### src/rtl/fib_result_uart_tx_if.sv
// Calculator-result / UART pin bundle between the Fibonacci calculator side and the
// hex-dump transmitter.
interface fib_result_uart_tx_if #(
  parameter int WIDTH = 69
);
  logic             load;
  logic [WIDTH-1:0] data;
  logic             tx;
  logic             tx_en;
  logic             busy;
  logic             done;

  modport master (output load, data, input tx, tx_en, busy, done);
  modport slave  (input load, data, output tx, tx_en, busy, done);
endinterface

### src/rtl/fib_result_uart_tx.sv
// Captures the calculator result on the rising edge of load and sends it as uppercase
// hex (MSB first, optional CR LF) in 8N1 UART frames.
module fib_result_uart_tx #(
  parameter int WIDTH        = 69,
  parameter int CLKS_PER_BIT = 434,
  parameter int APPEND_CRLF  = 1
) (
  input logic                 clk,
  input logic                 rst,
  fib_result_uart_tx_if.slave bus
);
  localparam int NDIG  = (WIDTH + 3) / 4;
  localparam int NCHAR = NDIG + 2 * APPEND_CRLF;
  localparam int SW    = NDIG * 4;
  localparam int CW    = $clog2(CLKS_PER_BIT);
  localparam int IW    = $clog2(NCHAR + 1);

  localparam logic [1:0] S_IDLE  = 2'd0;
  localparam logic [1:0] S_START = 2'd1;
  localparam logic [1:0] S_DATA  = 2'd2;
  localparam logic [1:0] S_STOP  = 2'd3;

  logic [1:0]    state;
  logic          load_q;
  logic [SW-1:0] sh, ext;
  logic [7:0]    chr, nxt_chr;
  logic [CW-1:0] cnt;
  logic [2:0]    bit_idx;
  logic [IW-1:0] idx, idx_n;
  logic          tx_r, done_r, bit_end, last_chr;

  function automatic logic [7:0] hex(input logic [3:0] n);
    return (n < 4'd10) ? (8'h30 + {4'h0, n}) : (8'h37 + {4'h0, n});
  endfunction

  always_comb begin
    ext            = '0;
    ext[WIDTH-1:0] = bus.data;
    idx_n          = idx + IW'(1);
    bit_end        = (cnt == CW'(CLKS_PER_BIT - 1));
    last_chr       = (idx == IW'(NCHAR - 1));
    // Digits come off the top of the shift register; the tail is CR then LF.
    if (idx_n < IW'(NDIG))       nxt_chr = hex(sh[SW-1 -: 4]);
    else if (idx_n == IW'(NDIG)) nxt_chr = 8'h0D;
    else                         nxt_chr = 8'h0A;
  end

  always_ff @(posedge clk) begin
    if (rst) begin
      state   <= S_IDLE;
      load_q  <= 1'b0;
      sh      <= '0;
      chr     <= '0;
      cnt     <= '0;
      bit_idx <= '0;
      idx     <= '0;
      tx_r    <= 1'b1;
      done_r  <= 1'b0;
    end else begin
      load_q <= bus.load;
      done_r <= 1'b0;
      case (state)
        S_IDLE: begin
          if (bus.load && !load_q) begin
            // First digit is latched now, so sh holds the remaining digits.
            state <= S_START;
            sh    <= ext << 4;
            chr   <= hex(ext[SW-1 -: 4]);
            idx   <= '0;
            cnt   <= '0;
            tx_r  <= 1'b0;
          end
        end
        S_START: begin
          if (bit_end) begin
            cnt     <= '0;
            bit_idx <= '0;
            tx_r    <= chr[0];
            state   <= S_DATA;
          end else cnt <= cnt + CW'(1);
        end
        S_DATA: begin
          if (bit_end) begin
            cnt <= '0;
            if (bit_idx == 3'd7) begin
              tx_r  <= 1'b1;
              state <= S_STOP;
            end else begin
              bit_idx <= bit_idx + 3'd1;
              tx_r    <= chr[bit_idx + 3'd1];
            end
          end else cnt <= cnt + CW'(1);
        end
        S_STOP: begin
          if (bit_end) begin
            cnt <= '0;
            if (last_chr) begin
              state  <= S_IDLE;
              done_r <= 1'b1;
            end else begin
              state <= S_START;
              tx_r  <= 1'b0;
              idx   <= idx_n;
              chr   <= nxt_chr;
              if (idx_n < IW'(NDIG)) sh <= sh << 4;
            end
          end else cnt <= cnt + CW'(1);
        end
        default: state <= S_IDLE;
      endcase
    end
  end

  assign bus.tx    = tx_r;
  assign bus.tx_en = 1'b1;
  assign bus.busy  = (state != S_IDLE);
  assign bus.done  = done_r;
endmodule

### src/flat_wrapper.sv
// flat-port wrapper written by rule: the top's interface ports become plain ports
module fib_result_uart_tx_flat 
#(
  parameter int WIDTH        = 69,
  parameter int CLKS_PER_BIT = 434,
  parameter int APPEND_CRLF  = 1
)
  (clk, rst, bus_load, bus_data, bus_tx, bus_tx_en, bus_busy, bus_done);
  fib_result_uart_tx_if #(.WIDTH(WIDTH)) bus_i ();
  input logic clk;
  input logic rst;
  input wire logic [$bits(bus_i.load)-1:0] bus_load;
  input wire logic [$bits(bus_i.data)-1:0] bus_data;
  output wire logic [$bits(bus_i.tx)-1:0] bus_tx;
  output wire logic [$bits(bus_i.tx_en)-1:0] bus_tx_en;
  output wire logic [$bits(bus_i.busy)-1:0] bus_busy;
  output wire logic [$bits(bus_i.done)-1:0] bus_done;
  assign bus_i.load = bus_load;
  assign bus_i.data = bus_data;
  assign bus_tx = bus_i.tx;
  assign bus_tx_en = bus_i.tx_en;
  assign bus_busy = bus_i.busy;
  assign bus_done = bus_i.done;
  fib_result_uart_tx #(.WIDTH(WIDTH), .CLKS_PER_BIT(CLKS_PER_BIT), .APPEND_CRLF(APPEND_CRLF)) u_core (.clk(clk), .rst(rst), .bus(bus_i));
endmodule
### config.mk
export PLATFORM = asap7
export DESIGN_NAME = fib_result_uart_tx_flat
export DESIGN_NICKNAME = d
export VERILOG_FILES = /design/src/rtl/fib_result_uart_tx_if.sv /design/src/rtl/fib_result_uart_tx.sv /design/src/flat_wrapper.sv
export SDC_FILE = /design/constraint.sdc
export NUM_CORES = 1
export LEC_CHECK = 0
export ABC_AREA = 1
export BUFFER_PORTS_ARGS = -buffer_cell BUFx4_ASAP7_75t_R
export CAP_MARGIN = 10
export CORE_MARGIN = 1
export CORE_UTILIZATION = 51
export CORNER = BC
export DETAILED_ROUTE_END_ITERATION = 8
export PLACE_DENSITY = 0.76
export SLEW_MARGIN = 25
export SYNTH_ARGS = -nofsm -noshare
export SYNTH_HDL_FRONTEND = slang
export SYNTH_SLANG_ARGS = --single-unit
### constraint.sdc
# times in ps, capacitances in fF
create_clock -name clk -period 350 [get_ports clk]
set_input_delay 0 -clock clk [delete_from_list [all_inputs] [get_ports clk]]
set_output_delay 0 -clock clk [all_outputs]
set_load 10 [all_outputs]
==> metrics.cfg, run 1 <==
[run_status]
status=finished with violations
violations=negative hold slack

[critical_path]
rr_startpoint=u_core.state[1]
worst-path-max-fanout=78
cp-start-kind=flip-flop
crit_arrival_ps=318
path_class=flip-flop to flip-flop
end_kind=flip-flop
required_ps=394
critPathLaunch=u_core.state[1]

[floorplan]
die_h_um=15.7
core_sq_um=184
fp.dieW_um=15.7
fp-row-count=50
io_pins=76
initial_core_util_pct=52.0
die_area_sq_um=246

[synth]
yosysTopAreaCell=DFFHQNx1
synth_area_per_cell_sq_um=0.124
ys_seq_area_share_pct=29.3
syn_nets=841
synthCells=769
synth_area_leaders=DFFHQNx1 29%, NAND3x1 13%, AOI21x1 10%, OAI21x1 10%, AO21x1 7.1%
ys_seq_elements=96
synth.top_cell.area_share_pct=29.3
synth_cell_types=30
syn_area_sq_um=95.5
yosys_warnings=1

[clock_network]
clk_pin_slew_ps=21
clkLatencyLatePin_ps=50
numCtsBuffers=9
htree_levels=3
clock_sinks=96
cts_root_buf=BUFx4
clk_path_buf_depth=2
cts_tree=done

[final_layout]
fillers=921
drive_above_1_share_pct=35.2
layout.nets=978
antenna_cells=0
final_common_cell=BUFx2
postLayoutCellArea_sq_um=111
multi_input_area_sq_um=56.9
fin_cells=1011
most-common-layout-cells=99 x BUFx2, 97 x INVx1, 96 x DFFHQNx1, 86 x AOI21x1
seq_area_sq_um=28.0
syn_to_final_growth_pct=15.7

[drt]
postRouteAntennaNets=0
viasPerCell=6.62
wl_per_cell_um=1.71
drtIter0Drc=124
vias=6691
route.detailed.drc=0
drt_wl_total_mm=1.73
first_pass_iters=4

[global_route]
grt_max_degree=79
grt_usage_pct=8.94
grt_pass1_wl_mm=2.95
grt_pass1_vias=6761
grt_overflow=0

[timing]
slew_headroom_pct=3.88
rsz0062_at_grt=no
clock_skew_ps=3.36
slew_viol_final=0
worst_slew_pin_slew_ps=308
finalHoldViolCount=2
fmax_mhz=3650
whs_ps=-8.82
setup_viol_count_final=0
fin_tns_setup_ps=0
finalCriticalPeriod_ps=274
fin_crit_sh_pct=78.3

[power]
power_density_mw_per_mm2=9400
ir_worst_vdd_v=0.00290
leakagePower_uw=0.0674

[placed_design]
place_hpwl_mm=1.14
dp.cells=896
dpl_cell_area_sq_um=101
io_buffer_count=74
gp_congestion=0.560

[hold_path]
hold_class=input pin to flip-flop
worstHoldStart=rst

[job]
drv_cap=0

[final timing paths]
check	slack, ps	cells past startpoint	end
worst min register to register	43	3	u_core.sh[16]
worst min-delay path	-9	3	u_core.bus.tx
worst max register to register	76	9	u_core.sh[4]
worst max-delay path	76	9	u_core.sh[4]
[stage by stage]
stage	worst slack (ps)	util [%]	total power, uW
after floorplan	131	-	709
after global placement	99.9	55.2	743
after detailed placement	90.5	55.2	746
after CTS	89.7	60.0	1040
after global routing	75.8	60.2	1070
final	75.9	60.2	1040
[kinds of logic after synthesis]
kind of cell | count (synthesis) | synth area share (%)
and+or+nand+nor | 234 | 28.2
other | 1 | 0.0458
xor gates and xnor gates | 7 | 1.18
buffers and inverters | 164 | 11.1
AOI/OAI and AO/OA | 267 | 30.1
DFF | 96 | 29.3
[area by class of cell]
| class | instances | area share, % |
|---|---|---|
| inverter | 104 | 4.21 |
| tap | 100 | 2.64 |
| clock inverter | 3 | 0.198 |
| multi-input combinational | 508 | 51.4 |
| sequential | 96 | 25.3 |
| tie | 1 | 0.0396 |
| clock buffer | 13 | 1.65 |
| timing repair buffer | 186 | 14.5 |
[sequential cells by signal, indices dropped and copies added (netlist names)]
register         count
u_core.bit_idx       3
u_core.bus.done      1
u_core.bus.tx        1
u_core.chr           6
u_core.cnt           9
u_core.idx           5
u_core.load_q        1
u_core.sh           68
u_core.state         2
[Yosys cell counts]
cell and n:
AND3x2 1, OR3x1 1, NOR3x2 1, XOR2x2 6, XNOR2x2 1, DFFHQNx1 96, AND4x1 3, OA21x2 16
BUFx3 10, NOR2x2 4, NOR2x1 37, TIEHIx1 1, AND5x1 1, OA211x2 2, NOR3x1 2, BUFx12f 2
BUFx2 33, AND2x2 73, INVx2 7, AOI21x1 86, INVx1 97, NAND2x1 22, NAND3x1 77, AOI211x1 2
OR2x2 4, AO21x1 78, OAI21x1 83, BUFx6f 15, NAND2x2 4, AND3x1 4
[worst max-delay path, cell delays in order (launching register included)]
cell and delay [ps]:
DFFHQNx1 56, NAND2x2 28, INVx2 10, AND3x2 18, INVx2 9, OAI21x1 9
BUFx6f 44, NAND3x1 29, BUFx2 19, AOI21x1 7
[power by group]
| part | internal [uW] | switching, uW | leakage, uW |
|---|---|---|---|
| Clock | 137 | 145 | 0.00169 |
| Combinational | 127 | 163 | 0.0501 |
| Sequential | 452 | 15.8 | 0.0157 |
| Total | 716 | 324 | 0.0674 |
[metal layers]
| layer | routed length [um] | share of wire, % | global-route usage, % |
|---|---|---|---|
| M2 | 653 | 38 | 19.3 |
| M3 | 890 | 52 | 19.2 |
| M4 | 140 | 8.1 | 2.71 |
| M5 | 43 | 2.5 | 1.88 |
| M6 | 0 | 0 | 0 |
| M7 | 0 | 0 | 0 |
[what timing repair did]
item / in CTS / in global routing
hold buffers: 94 / 5
resized for setup: 0 / 0
endpoints found under the hold margin: 71 / 5
endpoints found under the setup margin: 0 / 0
setup buffers: 0 / 0
(Power assumes the default switching activity.)
==> run 2, diff against run 1 <==
--- a/config.mk
+++ b/config.mk
@@ -5,14 +5,14 @@
 export SDC_FILE = /design/constraint.sdc
 export NUM_CORES = 1
 export LEC_CHECK = 0
-export ABC_AREA = 1
+export ABC_AREA = 0
 export BUFFER_PORTS_ARGS = -buffer_cell BUFx4_ASAP7_75t_R
 export CAP_MARGIN = 10
 export CORE_MARGIN = 1
 export CORE_UTILIZATION = 51
 export CORNER = BC
 export DETAILED_ROUTE_END_ITERATION = 8
-export PLACE_DENSITY = 0.76
+export PLACE_DENSITY = 0.8
 export SLEW_MARGIN = 25
 export SYNTH_ARGS = -nofsm -noshare
 export SYNTH_HDL_FRONTEND = slang
==> constraint.sdc (replaced) <==
# times in ps, capacitances in fF
create_clock -name clk -period 230 [get_ports clk]
set_input_delay 0 -clock clk [delete_from_list [all_inputs] [get_ports clk]]
set_output_delay 0 -clock clk [all_outputs]
set_load 10 [all_outputs]
==> run 2 against run 1 <==
  * The flow now finishes without violations
  * Via count fell by 8.6%
  * Power is 59% higher
  * Global-route usage grew 0.57 points
  * Synthesized cell count is 20% lower
  * Highest routed layer unchanged
  * Setup slack got worse by 67 ps
  * Clock power up 87%
  * Final cell count fell by 18%
  * Synthesized area is 13% lower
  * Largest cell class unchanged
  * Fmax up 24%
  * Sequential share of layout area increased by 2.9 points
  * Sequential cell count did not move
  * Sequential power rose by 61%
==> metrics.cfg, run 2 <==
[synth]
synth.top_cell.area_share_pct=33.7  ; was 29.3%
syn_area_sq_um=83.0  ; was 95.5 sq um
yosys_warnings=1  ; unchanged
ys_top_cells_by_count=96 x DFFHQNx1, 75 x OA211x2, 74 x NAND2x1  ; was 97 x INVx1, 96 x DFFHQNx1, 86 x AOI21x1
yosysTopAreaCell=DFFHQNx1  ; unchanged
synth-main-ff-cell=DFFHQNx1  ; unchanged
ys_seq_elements=96  ; unchanged
async_flop_share_pct=0  ; unchanged
synthCells=612  ; was 769
ys_seq_area_share_pct=33.7  ; was 29.3%
synth_xor_xnor_area_share_pct=0.580  ; was 1.18%
synth_area_leaders=DFFHQNx1 34%, AOI211x1 14%, OA211x2 11%, OA21x2 8.7%, NAND2x1 7.8%  ; was DFFHQNx1 29%, NAND3x1 13%, AOI21x1 10%, OAI21x1 10%, AO21x1 7.1%
synth_cell_types=32  ; was 30
syn_nets=684  ; was 841
synth_simple_gate_area_share_pct=18.5  ; was 28.2%
synth_area_per_cell_sq_um=0.136  ; was 0.124 sq um
synthMostInstantiatedCell=DFFHQNx1  ; was INVx1
synth_fa_ha_area_share_pct=0  ; unchanged
synth_compound_area_share_pct=39.5  ; was 30.1%
synth_comb_area_leader=compound AO/OA/AOI/OAI gates  ; unchanged

[timing]
slew_viol_final=0  ; unchanged
whs_ps=2.02  ; was -8.82 ps
fin_tns_setup_ps=0  ; unchanged
fmax_mhz=4530  ; was 3650 MHz
slew_headroom_pct=65.1  ; was 3.88%
fin_crit_sh_pct=96.0  ; was 78.3%
rsz0062_at_grt=no  ; unchanged
finalHoldViolCount=0  ; was 2
setup_viol_count_final=0  ; unchanged
clock_skew_ps=3.57  ; was 3.36 ps
worst_slew_pin_slew_ps=112  ; was 308 ps
fin_ws_ps=9.25  ; was 75.9 ps
finalCriticalPeriod_ps=221  ; was 274 ps

[final_layout]
antenna_cells=0  ; unchanged
layout.nets=804  ; was 978
post-route-util_pct=63.0  ; was 60.2%
syn_to_final_growth_pct=19.7  ; was 15.7%
fin_cells=828  ; was 1011
reg_top3=u_core.sh x68, u_core.cnt x9, u_core.chr x6  ; unchanged
largest_reg_flops=68  ; unchanged
largest_register=u_core.sh  ; unchanged
most-common-layout-cells=94 x DFFHQNx1, 83 x BUFx4, 75 x OA211x2, 74 x NAND2x1  ; was 99 x BUFx2, 97 x INVx1, 96 x DFFHQNx1, 86 x AOI21x1
final_common_cell=DFFHQNx1  ; was BUFx2
drive_above_1_share_pct=49.7  ; was 35.2%

[placed_design]
place_hpwl_mm=1.08  ; was 1.14 mm
dp_slack_ps=14.1  ; was 90.5 ps
gp_congestion=0.561  ; was 0.560
dp.cells=742  ; was 896
io_buffer_count=74  ; unchanged

[critical_path]
worst-path-max-fanout=23  ; was 78
required_ps=267  ; was 394 ps
worst-path-buf-inv=1  ; was 4
cp-start-kind=flip-flop  ; unchanged
crit_chain=OR2x4 -> BUFx6f -> NAND2x1 -> OA21x2 -> OA211x2 -> AOI211x1  ; was NAND2x2 -> INVx2 -> AND3x2 -> INVx2 -> OAI21x1 -> BUFx6f -> NAND3x1 -> BUFx2 -> AOI21x1
critPathTopFamily=flip-flops  ; was buffers and inverters
max_stage_delay_ps=61  ; was 56 ps
reg2reg_setup_slack_ps=9  ; was 76 ps
path_class=flip-flop to flip-flop  ; unchanged
crit_arrival_ps=257  ; was 318 ps
critPathSlowestCell=DFFHQNx1  ; unchanged
end_kind=flip-flop  ; unchanged

[drt]
drt_wl_total_mm=1.65  ; was 1.73 mm
vias=6116  ; was 6691
route.detailed.drc=0  ; unchanged
drtIter0Drc=249  ; was 124
first_pass_iters=4  ; unchanged
wl_per_cell_um=1.99  ; was 1.71 um
postRouteAntennaNets=0  ; unchanged
viasPerCell=7.39  ; was 6.62

[power]
power_density_mw_per_mm2=16600  ; was 9400 mW/mm^2
leakagePower_uw=0.0596  ; was 0.0674 uW
ir_worst_vdd_v=0.00554  ; was 0.00290 V

[global_route]
grt_overflow=0  ; unchanged
grt_pass1_wl_mm=2.72  ; was 2.95 mm
grt_pass1_vias=5995  ; was 6761
grt_max_degree=47  ; was 79
grt_usage_pct=9.51  ; was 8.94%

[clock_network]
clkLatencyLatePin_ps=49  ; was 50 ps
clk_path_buf_depth=2  ; unchanged
cts_root_buf=BUFx4  ; unchanged
htree_levels=3  ; unchanged
numCtsBuffers=9  ; unchanged
clock_sinks=96  ; unchanged
cts_setup_buffers=0  ; unchanged
clk_pin_slew_ps=21  ; about the same
cts_tree=done  ; unchanged

[hold_path]
hold_class=input pin to flip-flop  ; unchanged

[floorplan]
fp-row-count=46  ; was 50
initial_core_util_pct=52.6  ; was 52.0%
io_pins=76  ; unchanged
fp.dieW_um=14.8  ; was 15.7 um
die_h_um=14.8  ; was 15.7 um
die_area_sq_um=218  ; was 246 sq um
core_sq_um=158  ; was 184 sq um

[job]
drv_cap=0  ; unchanged

[run_status]
status=finished clean  ; was finished with violations

-- run 2: changes by cell type after synthesis, sizes merged, moves of 60 or more --
cell / previous run / this run
AOI211: 2 / 67
OA211: 2 / 75
INV: 104 / 24
NAND3: 77 / 0
OAI21: 83 / 6
AO21: 78 / 18
AOI21: 86 / 11
-- run 2: what timing repair did --
| item | 4_1_cts | 5_1_grt |
|---|---|---|
| resized for setup | 0 | 3 |
| endpoints found under the setup margin | 0 | 42 |
| endpoints found under the hold margin | 69 | 1 |
| hold buffers | 70 | 1 |
-- run 2: cell type report --
class / count / area (sq um)
tie cells: 1 / 0.0437
well taps: 92 / 2.68
repair buffers: 176 / 16.2
fillers: 740 / 58.3
clock inverters: 1 / 0.0729
inverters: 24 / 1.05
flip-flops and latches: 96 / 28.0
clock buffers: 14 / 2.58
multi-input cells: 424 / 48.7
-- run 2: final timing paths --
| path | endpoint | cells after the start | start |
|---|---|---|---|
| hold / removal | u_core.sh[33] | 5 | bus_data[29] |
| hold reg to reg | u_core.sh[65] | 1 | u_core.sh[65] |
| setup / recovery | u_core.sh[67] | 6 | u_core.state[1] |
| setup reg to reg | u_core.sh[67] | 6 | u_core.state[1] |
-- run 2: logic make-up (layout without fill, tap and decap cells) --
family,after synthesis,in the layout
compound gates,258,258
xor+xnor,3,3
buf+inv,91,215
flops,96,96
other cells,1,1
simple gates,163,163
-- run 2: metrics by stage --
stage,total power [uW],instance area [sq um]
finish,1650,99.3
global route,1690,99.3
CTS,1650,99.2
detailed placement,1120,91.4
global placement,1120,91.4
floorplan,1040,83.0
-- run 2: power breakdown --
group          internal (uW)  total (uW)  leakage [uW]  switching, uW
Sequential               710         755        0.0157           45.0
Combinational            198         367        0.0415            170
Clock                    308         528       0.00242            220
Total                   1220        1650        0.0596            434
-- run 2: per-layer routing --
layer	track usage [%]	routed length (um)
M7	0	0
M4	2.17	123
M2	21.9	652
M3	18.9	816
M6	0	0
M5	3.26	54
-- run 2: worst min-delay path: stages --
cell	delay (ps)
BUFx4	16
NAND2x1	9
OA21x2	13
OA211x2	17
AOI211x1	8
